<file path="src/rtl/ssemi_adc_decimator_cfg_sequencer.sv">
// Boot-time config sequencer: streams a CSR table into the ADC decimator, enables it, polls for running.
// Optional readback verification of each table word: define SSEMI_ADC_DECIMATOR_CFG_READBACK_EN.
module ssemi_adc_decimator_cfg_sequencer #(
  parameter int          NUM_WORDS   = 16,
  parameter int          TBL_AW      = 4,
  parameter logic [7:0]  CTRL_ADDR   = 8'h00,
  parameter logic [31:0] CTRL_ENABLE = 32'h0000_0001,
  parameter logic [7:0]  STATUS_ADDR = 8'h04,
  parameter int          POLL_LIMIT  = 255
) (
  input  logic              i_clk,
  input  logic              i_rst,
  input  logic              i_start,
  output logic              o_busy,
  output logic              o_done,
  output logic              o_error,
  output logic [1:0]        o_err_code,
  output logic [TBL_AW-1:0] o_tbl_idx,
  input  logic [7:0]        i_tbl_addr,
  input  logic [31:0]       i_tbl_data,
  output logic              o_csr_wr_valid,
  output logic [7:0]        o_csr_addr,
  output logic [31:0]       o_csr_wr_data,
  input  logic              i_csr_wr_ready,
  output logic              o_csr_rd_ready,
  input  logic [31:0]       i_csr_rd_data,
  input  logic              i_dec_error
);

  typedef enum logic [2:0] {
    S_IDLE, S_LOAD, S_ENABLE, S_POLL, S_DONE, S_ERR, S_VERIFY
  } state_t;

  localparam logic [TBL_AW-1:0] LAST_IDX = TBL_AW'(NUM_WORDS - 1);
  localparam logic [15:0]       POLL_MAX = 16'(POLL_LIMIT);

  state_t            state_q, state_d;
  logic [TBL_AW-1:0] idx_q, idx_d;
  logic [15:0]       cnt_q, cnt_d;
  logic              error_q, error_d;
  logic [1:0]        code_q, code_d;
  logic              busy_q, busy_d;
  logic              done_q, done_d;
  logic              wr_valid_q, wr_valid_d;
  logic              rd_ready_q, rd_ready_d;

  always_comb begin
    state_d = state_q;
    idx_d   = idx_q;
    cnt_d   = cnt_q;
    error_d = error_q;
    code_d  = code_q;
    case (state_q)
      S_IDLE: begin
        if (i_start) begin
          state_d = S_LOAD;
          error_d = 1'b0;
          code_d  = 2'd0;
          idx_d   = '0;
          cnt_d   = '0;
        end
      end
      S_LOAD: begin
        // decimator fault wins over a same-cycle transfer; the index is not advanced
        if (i_dec_error) begin
          state_d = S_ERR;
          code_d  = 2'd2;
        end else if (i_csr_wr_ready) begin
`ifdef SSEMI_ADC_DECIMATOR_CFG_READBACK_EN
          state_d = S_VERIFY;
`else
          if (idx_q == LAST_IDX) state_d = S_ENABLE;
          else                   idx_d   = idx_q + TBL_AW'(1);
`endif
        end
      end
`ifdef SSEMI_ADC_DECIMATOR_CFG_READBACK_EN
      S_VERIFY: begin
        if (i_dec_error) begin
          state_d = S_ERR;
          code_d  = 2'd2;
        end else if (i_csr_rd_data != i_tbl_data) begin
          state_d = S_ERR;
          code_d  = 2'd3;
        end else if (idx_q == LAST_IDX) begin
          state_d = S_ENABLE;
        end else begin
          state_d = S_LOAD;
          idx_d   = idx_q + TBL_AW'(1);
        end
      end
`endif
      S_ENABLE: begin
        if (i_dec_error) begin
          state_d = S_ERR;
          code_d  = 2'd2;
        end else if (i_csr_wr_ready) begin
          state_d = S_POLL;
        end
      end
      S_POLL: begin
        if (i_dec_error) begin
          state_d = S_ERR;
          code_d  = 2'd2;
        end else if (i_csr_rd_data[0]) begin
          state_d = S_DONE;
        end else begin
          cnt_d = cnt_q + 16'd1;
          if (cnt_d == POLL_MAX) begin
            state_d = S_ERR;
            code_d  = 2'd1;
          end
        end
      end
      S_DONE:  state_d = S_IDLE;
      S_ERR:   state_d = S_IDLE;
      default: state_d = S_IDLE;
    endcase
    if (state_d == S_ERR) error_d = 1'b1;

    // strobes are decoded from the next state so they come straight off flops
    busy_d     = (state_d == S_LOAD) || (state_d == S_ENABLE) ||
                 (state_d == S_POLL) || (state_d == S_VERIFY);
    done_d     = (state_d == S_DONE);
    wr_valid_d = (state_d == S_LOAD) || (state_d == S_ENABLE);
    rd_ready_d = (state_d == S_POLL) || (state_d == S_VERIFY);
  end

  always_ff @(posedge i_clk) begin
    if (i_rst) begin
      state_q    <= S_IDLE;
      idx_q      <= '0;
      cnt_q      <= '0;
      error_q    <= 1'b0;
      code_q     <= 2'd0;
      busy_q     <= 1'b0;
      done_q     <= 1'b0;
      wr_valid_q <= 1'b0;
      rd_ready_q <= 1'b0;
    end else begin
      state_q    <= state_d;
      idx_q      <= idx_d;
      cnt_q      <= cnt_d;
      error_q    <= error_d;
      code_q     <= code_d;
      busy_q     <= busy_d;
      done_q     <= done_d;
      wr_valid_q <= wr_valid_d;
      rd_ready_q <= rd_ready_d;
    end
  end

  // table address/data pass through combinationally while loading
  always_comb begin
    o_csr_addr    = 8'h00;
    o_csr_wr_data = 32'h0;
    case (state_q)
      S_LOAD: begin
        o_csr_addr    = i_tbl_addr;
        o_csr_wr_data = i_tbl_data;
      end
      S_VERIFY: o_csr_addr = i_tbl_addr;
      S_ENABLE: begin
        o_csr_addr    = CTRL_ADDR;
        o_csr_wr_data = CTRL_ENABLE;
      end
      S_POLL:  o_csr_addr = STATUS_ADDR;
      default: ;
    endcase
  end

  assign o_busy         = busy_q;
  assign o_done         = done_q;
  assign o_error        = error_q;
  assign o_err_code     = code_q;
  assign o_tbl_idx      = idx_q;
  assign o_csr_wr_valid = wr_valid_q;
  assign o_csr_rd_ready = rd_ready_q;

endmodule

</file>
<file path="config.mk">
export PLATFORM = asap7
export DESIGN_NAME = ssemi_adc_decimator_cfg_sequencer
export DESIGN_NICKNAME = d
export VERILOG_FILES = /design/src/rtl/ssemi_adc_decimator_cfg_sequencer.sv
export SDC_FILE = /design/constraint.sdc
export NUM_CORES = 1
export LEC_CHECK = 0
export BUFFER_PORTS_ARGS = -buffer_cell BUFx4_ASAP7_75t_R
export CAP_MARGIN = 10
export CORE_ASPECT_RATIO = 0.9
export CORE_MARGIN = 0.5
export CORE_UTILIZATION = 25
export CORNER = BC
export CTS_BUF_LIST = BUFx2_ASAP7_75t_R
export DETAILED_ROUTE_END_ITERATION = 7
export PLACE_DENSITY = 0.53
export SLEW_MARGIN = 20
export SYNTH_ARGS = -nofsm -noshare
export SYNTH_HDL_FRONTEND = slang
export SYNTH_SLANG_ARGS = --single-unit
</file>
<file path="constraint.sdc">
# times in ps, capacitances in fF
create_clock -name i_clk -period 420 [get_ports i_clk]
set_input_delay 63 -clock i_clk [delete_from_list [all_inputs] [get_ports i_clk]]
set_output_delay 63 -clock i_clk [all_outputs]
set_load 1 [all_outputs]
</file>
* Word level (Yosys, flattened, before mapping)
Index checks and enable logic that the tools add are counted.
Widths: inputs -> output; s select.
** Word-level totals
- Word-level logic and storage cells :: 78
- Input bits :: 77
- Register bits after elaboration :: 30
** Cells by class
- Mux-type cells :: 30
- Reduce and logical (&&, ||, !) cells :: 16
- $add $sub $neg :: 2
- Equal/unequal tests :: 21
** Operator list (count)
- $pmux 32 s2 :: 1
- $mux 16 :: 3
- $pmux 16 s2 :: 1
- $mux 3 :: 9
- $add 16x1->16 const B :: 1
- $eq 16x8->1 const B :: 1
- $mux 4 :: 4
- $pmux 8 s2 :: 1
- $eq 3x2->1 const B :: 4
- $eq 3x3->1 const B :: 4
- $ne 2x2->1 const B :: 6
- $pmux 3 s4 :: 1
- $mux 2 :: 5
- $reduce_and 5->1 :: 2
- $pmux 4 s2 :: 1
- $reduce_bool 2->1 :: 4
- $eq 3x1->1 const B :: 2
- $ne 3x3->1 const B :: 2
- $pmux 2 s3 :: 1
- $add 4x1->4 const B :: 1
- $eq 4x4->1 const B :: 1
- $logic_or 1x1->1 :: 4
- $reduce_and 4->1 :: 1
- $reduce_or 2->1 :: 2
- 5 further kinds :: 7

* Logic depth before layout (Yosys ltp)
Gate-level depths: netlist of run 1.
- Word-level depth :: 10
- Depth in mapped cells :: 10
- Gate-level depth less buffers :: 7

* Worst setup path before layout of run 1
No wires, ideal clock.
- Path kind :: reg-to-reg
- From :: register cnt_q[1]
- To :: register code_q[1] (netlist: o_err_code[1])
- Data arrival time :: 240.7 ps
- Clock period less this slack :: 255.7 ps
- Stages on the path, launching flop included :: 10
- Path slack :: 164.3 ps
- Cells stage by stage :: DFFHQNx1 -> OR5x1 -> BUFx3 -> OR5x1 -> BUFx6f -> NOR2x1 -> OA21x2 -> AO31x2 -> AND5x1 -> AO21x2
** Between the ends
- Cells in the longest elaborated chain, start to end :: 4
** RTL lines
- start: declaration :: line 39 : logic [15:0] cnt_q, cnt_d;
- start signal: assignment :: line 143 : cnt_q <= cnt_d;
- $add 16x1->16 :: line 108 : cnt_d = cnt_q + 16'd1;
- $eq 16x8->1 :: line 109 : if (cnt_d == POLL_MAX) begin
- $ne 3x3->1 (no source line)
- $reduce_and 5->1 (no source line)
- end signal: assignment :: line 145 : code_q <= code_d;
- end: declaration :: line 41 : logic [1:0] code_q, code_d;
Every way passes these cells.
A chain may end at the register's enable or synchronous reset.

* Worst setup path in the final report of run 1
- From :: register state_q[2]
- To :: output port o_csr_addr[4]
** Between the ends
- Cells in the longest elaborated chain, start to end :: 3
** RTL lines
- start: declaration :: line 37 : state_t state_q, state_d;
- start signal: assignment :: line 141 : state_q <= state_d;
- $eq 3x1->1 or $eq 3x3->1 (tied branches) :: line 157 : case (state_q)
- $reduce_or 2->1 (no source line)
- $pmux 8 s2 (*) :: line 157
- end: declaration :: line 22 : output logic [7:0] o_csr_addr,
Every way passes the cells marked *; elsewhere a longest branch is shown, timed or not.

==> results.md, run 1 <==
* Outcome: complete, no violations
* Max-slew violations at 0
* Core area at 117 um^2
* MaxCap Viol Count at 0
* Vias in the first global route at 2403
* Post-cts resize count at 0
* Mean post-synth cell area at 0.114 um^2
* Main synth FF type: DFFHQNx1
* DP Area at 40.4 um^2
* Final setup fails at 0
* M3 WL post-DR at 302 um
* Post-CTS Setup Inserts at 0
* Tmin final at 309 ps
* CP Data Arrival Time at 246 ps
* Reg2reg start: state_q[2]
* Fin Setup TNS at 0 ps
* First-pass GRT wire length at 1.14 mm
* Register bit total from synthesis at 30
* Diode count at 0
* Most common cell in the netlist: AND3x1
* First-pass DRT Iterations at 4
* Sequential area share after synthesis at 0.295
* IO Count at 128
* Fmax at 3240 MHz
* Post-synthesis xor/xnor area fraction at 0.0108
* Sequential power share at 0.442
* Fin util at 0.350
* Die Ht at 11.3 um
* Synth Cell Area at 29.7 um^2
* Final Cell Area at 41.0 um^2
* R2r worst-path depth at 6
* Area share of fa/ha/maj cells after synthesis at 0
* Simple-gate share of the synthesized area at 0.399
* Die Wd at 12.5 um
* Crit path launch type: flip-flop
* Clk buf depth at 2
* Crit share post-route at 0.735
* WL per Instance at 1.71 um
* Clock Skew at 2.86 ps
* Antenna Nets Post-Route at 0
* Gr usage total at 0.0646
* NetSw at 0.0727 mW
* Top cells by area, synth: DFFHQNx1 29%, AND3x1 12%, AND2x2 5.6%, OR3x1 5.0%, OA21x2 4.8%
* Syn nets at 337
* Ys Warns at 1
* Internal at 0.179 mW
* Sink Count at 30
* CP max FO at 34
* Clock insertion delay at the later pin of the skew report at 38 ps
* LEAKAGE at 27.4 nW
* Nets at 425
* CTS tree: done
* Worst EP required at 357 ps
* CTS H-tree depth at 2
* Vias at 2657
* Die ar. at 141 um^2
* Remaining Overflow, GRT at 0
* Hold Path End: o_error
* Critical Path End Type: primary output
* Placer Congestion at 0.539
* Hold Path Class: flip-flop to flip-flop
* Post-synth top cells: 40 x AND3x1, 30 x DFFHQNx1, 28 x INVx1, 19 x AND2x2, 17 x OR3x1
* DPL Wire Length at 562 um
* Root buffer selected by CTS: BUFx2
* Worst-margin pin slew at 102 ps
* Endpoints failing hold at 0
* Largest net degree at the start of global routing at 35
* DRC Markers at 0
* Compound-gate portion of the synthesized area at 0.208
* Initial detailed-routing violation count at 45
* Pwr/cell area at 6140 nW/um^2
* DRT M2 WL at 313 um
* Worst hold start: o_error
* Setup CP Type: flip-flop to primary output
* Initial core utilization at 0.254
* FP Rows at 38
* Port buffer count at 96
* Top cell type's share of synthesized area at 0.295
* Clk pwr share at 0.236
* Ys async rst share at 0
* Hold Path Depth at 1
* Via density at 6.25
* Unrepaired setup endpoints after global routing: no
* Setup slack, reg-to-reg at 135 ps
* Clk slew on worst S/H paths at 22 ps
* Netlist cell types at 31
* Hold-fix buffers at CTS at 0
* Peak supply drop at 0.00143 V
* Synthesized netlist cell count at 260
* Share of cells above drive strength 1 at 0.461
* Yosys top cell by area: DFFHQNx1
* WL M4 at 47 um
* Synth-to-layout area growth at 38.0%
* FF-to-FF End: cnt_q[3]
* Comb power frac at 0.321
* Total CTS buffers at 5
* Switch share at 0.289
* Post-Route WL at 726 um
* Slew headroom at 0.682
* Main combinational cell family by area after synthesis: simple AND/OR/NAND/NOR gates
==> cell type report <==
class,count,area [um^2]
Inverter,28,1.22
Timing Repair Buffer,97,9.89
Fill cell,583,75.9
Tap cell,76,2.22
Clock buffer,6,0.437
Multi-Input combinational cell,186,18.3
Sequential cell,30,8.75
Clock inverter,2,0.117
==> state kept, by name (all words and copies together) (netlist names) <==
register,cells
cnt_q,16
o_tbl_idx,4
state_q,3
o_err_code,2
o_busy,1
o_csr_rd_ready,1
o_csr_wr_valid,1
o_done,1
o_error,1
==> worst max-delay path, stage by stage (launching register included) <==
cell and delay (ps):
DFFHQNx1 54, AND2x2 52, AND2x2 30, AO21x1 29
AND2x2 21, BUFx4 18
==> cell usage in the layout, fill, tap and decap left out <==
master and instances:
BUFx2 6, OR3x1 17, BUFx4 96, AND4x1 1, AOI22x1 1, NOR3x1 2
NAND2x1 11, AO21x2 1, AND4x2 1, AO21x1 13, OA31x2 1, XNOR2x2 1
OA211x2 8, INVx1 28, NOR2x1 15, BUFx3 1, AO31x2 1, DFFHQNx1 30
OA21x2 14, INVx2 2, OR4x1 5, OR2x2 8, AND3x1 40, OR3x4 1
XOR2x2 1, AND2x2 19, OR5x1 4, AND5x1 2, NAND3x1 2, AOI21x1 8
OAI21x1 9
==> worst max-delay path by stage <==
stage | to | cells past startpoint | from | slack (ps)
floorplan | o_err_code[1] | 9 | cnt_q[1] | 164
global placement | cnt_q[3] | 7 | i_dec_error | 125
detailed placement | cnt_q[3] | 7 | i_dec_error | 127
CTS | o_csr_addr[4] | 5 | state_q[2] | 110
global route | o_csr_addr[4] | 5 | state_q[2] | 101
finish | o_csr_addr[4] | 5 | state_q[2] | 111
==> stage by stage <==
step           instances  power, mW  worst slack [ps]  hold slack [ps]
2_1_floorplan        260      0.156               164             35.1
3_3_place_gp         417      0.197               125             36.7
3_5_place_dp         417      0.197               127             36.2
5_1_grt              425      0.259               101             37.8
4_1_cts              425      0.253               110             36.9
6_report             425      0.251               111             36.5
==> power by group through the flow <==
| stage | Combinational, mW | Clock (mW) | Sequential [mW] |
|---|---|---|---|
| 2_1_floorplan | 0.0408 | 0 | 0.115 |
| 3_3_place_gp | 0.0812 | 0 | 0.116 |
| 3_5_place_dp | 0.0811 | 0 | 0.116 |
| 4_1_cts | 0.0813 | 0.0609 | 0.111 |
| 5_1_grt | 0.0840 | 0.0634 | 0.111 |
| 6_report | 0.0807 | 0.0594 | 0.111 |
==> routing by layer <==
metal	global-route usage	vias up	part of all wire
M7	0	-	0
M4	0.0214	96	0.065
M2	0.158	1331	0.43
M5	0.0374	0	0.087
M6	0	0	0
M3	0.105	158	0.42
M1	-	1072	-
==> cell families (layout without fill, tap and decap cells) <==
group,count (synthesis),count (layout)
flip-flops,30,30
AO/OA/AOI/OAI,56,56
buffers and inverters,44,133
AND/OR/NAND/NOR,128,128
XOR/XNOR,2,2
(Power assumes the default switching activity.)
==> run 2: changes to the inputs <==
ABC_AREA = 1   (was unset)
clock period = 250 ps   (was 420 ps; I/O delays follow)
==> run 2 against run 1 <==
Effect of this change:
- first-iteration DRC count is 69% lower
- critical path type is now flip-flop to flip-flop
- non-clock buffer count grew 27
- critical path depth up 8
- via count up 4.4%
- power up 75%
==> results.md, run 2 <==
* Synth-to-layout area growth at 43.4%
* Core area at 129 um^2
* Syn nets at 378
* Share of cells above drive strength 1 at 0.523
* Initial core utilization at 0.253
* DRC Markers at 0
* Vias at 2774
* Ys Warns at 1
* Crit path launch type: flip-flop
* Remaining Overflow, GRT at 0
* Die ar. at 155 um^2
* Leading cell types in the layout, fill and taps excluded: 96 x BUFx4, 57 x AND2x2, 53 x INVx1, 40 x NOR2x1, 28 x DFFHQNx1
* R2r worst-path depth at 13
* Clock Skew at 2.85 ps
* Main combinational cell family by area after synthesis: simple AND/OR/NAND/NOR gates
* Max-slew violations at 0
* Post-synthesis xor/xnor area fraction at 0.0303
* Total CTS buffers at 5
* Yosys top cell by area: DFFHQNx1
* Peak supply drop at 0.00200 V
* CP Data Arrival Time at 271 ps
* CTS H-tree depth at 2
* Die Ht at 11.9 um
* First-pass GRT wire length at 1.18 mm
* Hold Path Class: input pin to flip-flop
* Mean post-synth cell area at 0.109 um^2
* Register bit total from synthesis at 30
* Port buffer count at 96
* Root buffer selected by CTS: BUFx2
* Fmax at 4160 MHz
* Netlist cell types at 28
* Ys async rst share at 0
* Critical Path End Type: flip-flop
* Worst EP required at 281 ps
* Sequential area share after synthesis at 0.267
* Antenna Nets Post-Route at 0
* Most frequent CP cell: NAND2x1
* Synthesized netlist cell count at 301
* Setup slack, reg-to-reg at 10 ps
* Via density at 5.54
* Synth Cell Area at 32.7 um^2
* Crit share post-route at 0.962
* Vias in the first global route at 2688
* Largest net degree at the start of global routing at 31
* Top cells by area, synth: DFFHQNx1 27%, AND2x2 15%, NOR2x1 11%, INVx1 7.2%, NAND2x1 6.4%
* FF-to-FF End: o_csr_wr_valid
* Post-Route WL at 746 um
* Hold Path Depth at 2
* FP Rows at 40
* MaxCap Viol Count at 0
* Clk buf depth at 2
* Sink Count at 30
* Worst-margin pin slew at 82.5 ps
* Most common cell after layout, fill and taps aside: BUFx4
* Unrepaired setup endpoints after global routing: yes
* Top reg by flops: cnt_q
* Worst path slowest cell: DFFHQNx1
* Compound-gate portion of the synthesized area at 0.161
* CP Cell Sequence: NOR2x1 > NAND2x2 > NOR2x2 > NAND2x1 > XOR2x2 > NOR2x1 > NAND2x1 > OAI21x1 > AOI21x1 > BUFx6f > NAND2x1 > INVx2 > OA21x2
* Outcome: complete, no violations
* Most common cell in the netlist: AND2x2
* DPL Wire Length at 630 um
* Tmin final at 240 ps
* Top cell type's share of synthesized area at 0.267
* Pwr/cell area at 9390 nW/um^2
* Gr usage total at 0.0607
* Nets at 498
* Post-synth top cells: 57 x AND2x2, 54 x INVx1, 40 x NOR2x1, 30 x DFFHQNx1, 24 x NAND2x1
* Diode count at 0
* First-pass DRT Iterations at 3
* Placer Congestion at 0.528
* LEAKAGE at 32.7 nW
* Slew headroom at 0.742
* CTS tree: done
* Endpoints failing hold at 0
* Hold-fix buffers at CTS at 0
* Die Wd at 13.1 um
* Final setup fails at 0
* Layout fillers at 673
* Worst hold start: i_rst
* CP max FO at 5
* Setup CP Type: flip-flop to flip-flop
* Area share of fa/ha/maj cells after synthesis at 0
* Clock insertion delay at the later pin of the skew report at 38 ps
* Fin Setup TNS at 0 ps
* WL per Instance at 1.49 um
* IO Count at 128
* Reg2reg start: cnt_q[2]
* Total power at 0.441 mW
* Hold Path End: o_tbl_idx[0]
* Main synth FF type: DFFHQNx1
* Simple-gate share of the synthesized area at 0.435
* Max reg flops at 16
* Clk slew on worst S/H paths at 22 ps
* Slowest stage delay, CP at 43 ps
* Initial detailed-routing violation count at 14
run 2: layout make-up:
type / instances / area [um^2] / area share
clock buffer: 5 / 0.365 / 0.00777
clock inverter: 2 / 0.117 / 0.00249
inverter: 57 / 2.55 / 0.0544
multi-input combinational: 203 / 20.5 / 0.436
sequential: 30 / 8.78 / 0.187
tap: 80 / 2.33 / 0.0497
timing repair buffer: 124 / 12.3 / 0.262
run 2: how the worst max path moves through the flow:
stage / startpoint / to / cells after the start
after floorplan: cnt_q[1] / o_err_code[1] / 12
after global placement: cnt_q[2] / o_csr_wr_valid / 13
after detailed placement: cnt_q[2] / o_csr_wr_valid / 13
after CTS: cnt_q[2] / o_csr_wr_valid / 13
after global routing: cnt_q[3] / o_csr_wr_valid / 13
final: cnt_q[2] / o_csr_wr_valid / 13
run 2: critical path, delay by kind of cell, from the launching register on:
family          cells  cell delay (ps)
simple gates        7               96
flops               1               43
compound gates      3               40
xor+xnor            1               29
buf+inv             2               22
run 2: cell families (layout without fill, tap and decap cells):
group	count (synthesis)	in the layout
AOI/OAI and AO/OA	46	46
xor gates and xnor gates	6	6
buffers and inverters	68	188
DFF	30	30
and+or+nand+nor	151	151
run 2: stage by stage:
step / cells / setup WS [ps] / hold WS, ps / util / instance area, um^2
2_1_floorplan: 301 / 7.18 / 32.8 / - / 32.7
3_3_place_gp: 490 / -1.14 / 43.5 / 0.356 / 46.1
3_5_place_dp: 490 / -2.19 / 43.0 / 0.356 / 46.1
4_1_cts: 498 / 0.0119 / 11.4 / 0.360 / 46.6
5_1_grt: 501 / -1.05 / 8.97 / 0.363 / 46.9
6_report: 501 / 9.61 / 12.4 / 0.363 / 46.9
run 2: routing by layer:
metal,share of wire,wire length [um],GRT usage
M7,0,0,0
M6,0,0,0
M5,0.090,67,0.0219
M4,0.066,49,0.0270
M3,0.44,325,0.112
M2,0.41,303,0.138
run 2: where the power goes:
| group | switching (mW) | internal [mW] |
|---|---|---|
| combinational | 0.0601 | 0.0952 |
| sequential | 0.00231 | 0.187 |
| clock | 0.0667 | 0.0296 |
run 2: repair_timing:
item	in CTS	in global routing
setup endpoints to repair	8	13
pin swaps	0	1
cloned	0	0
gates resized for setup	1	2
setup buffers	1	3
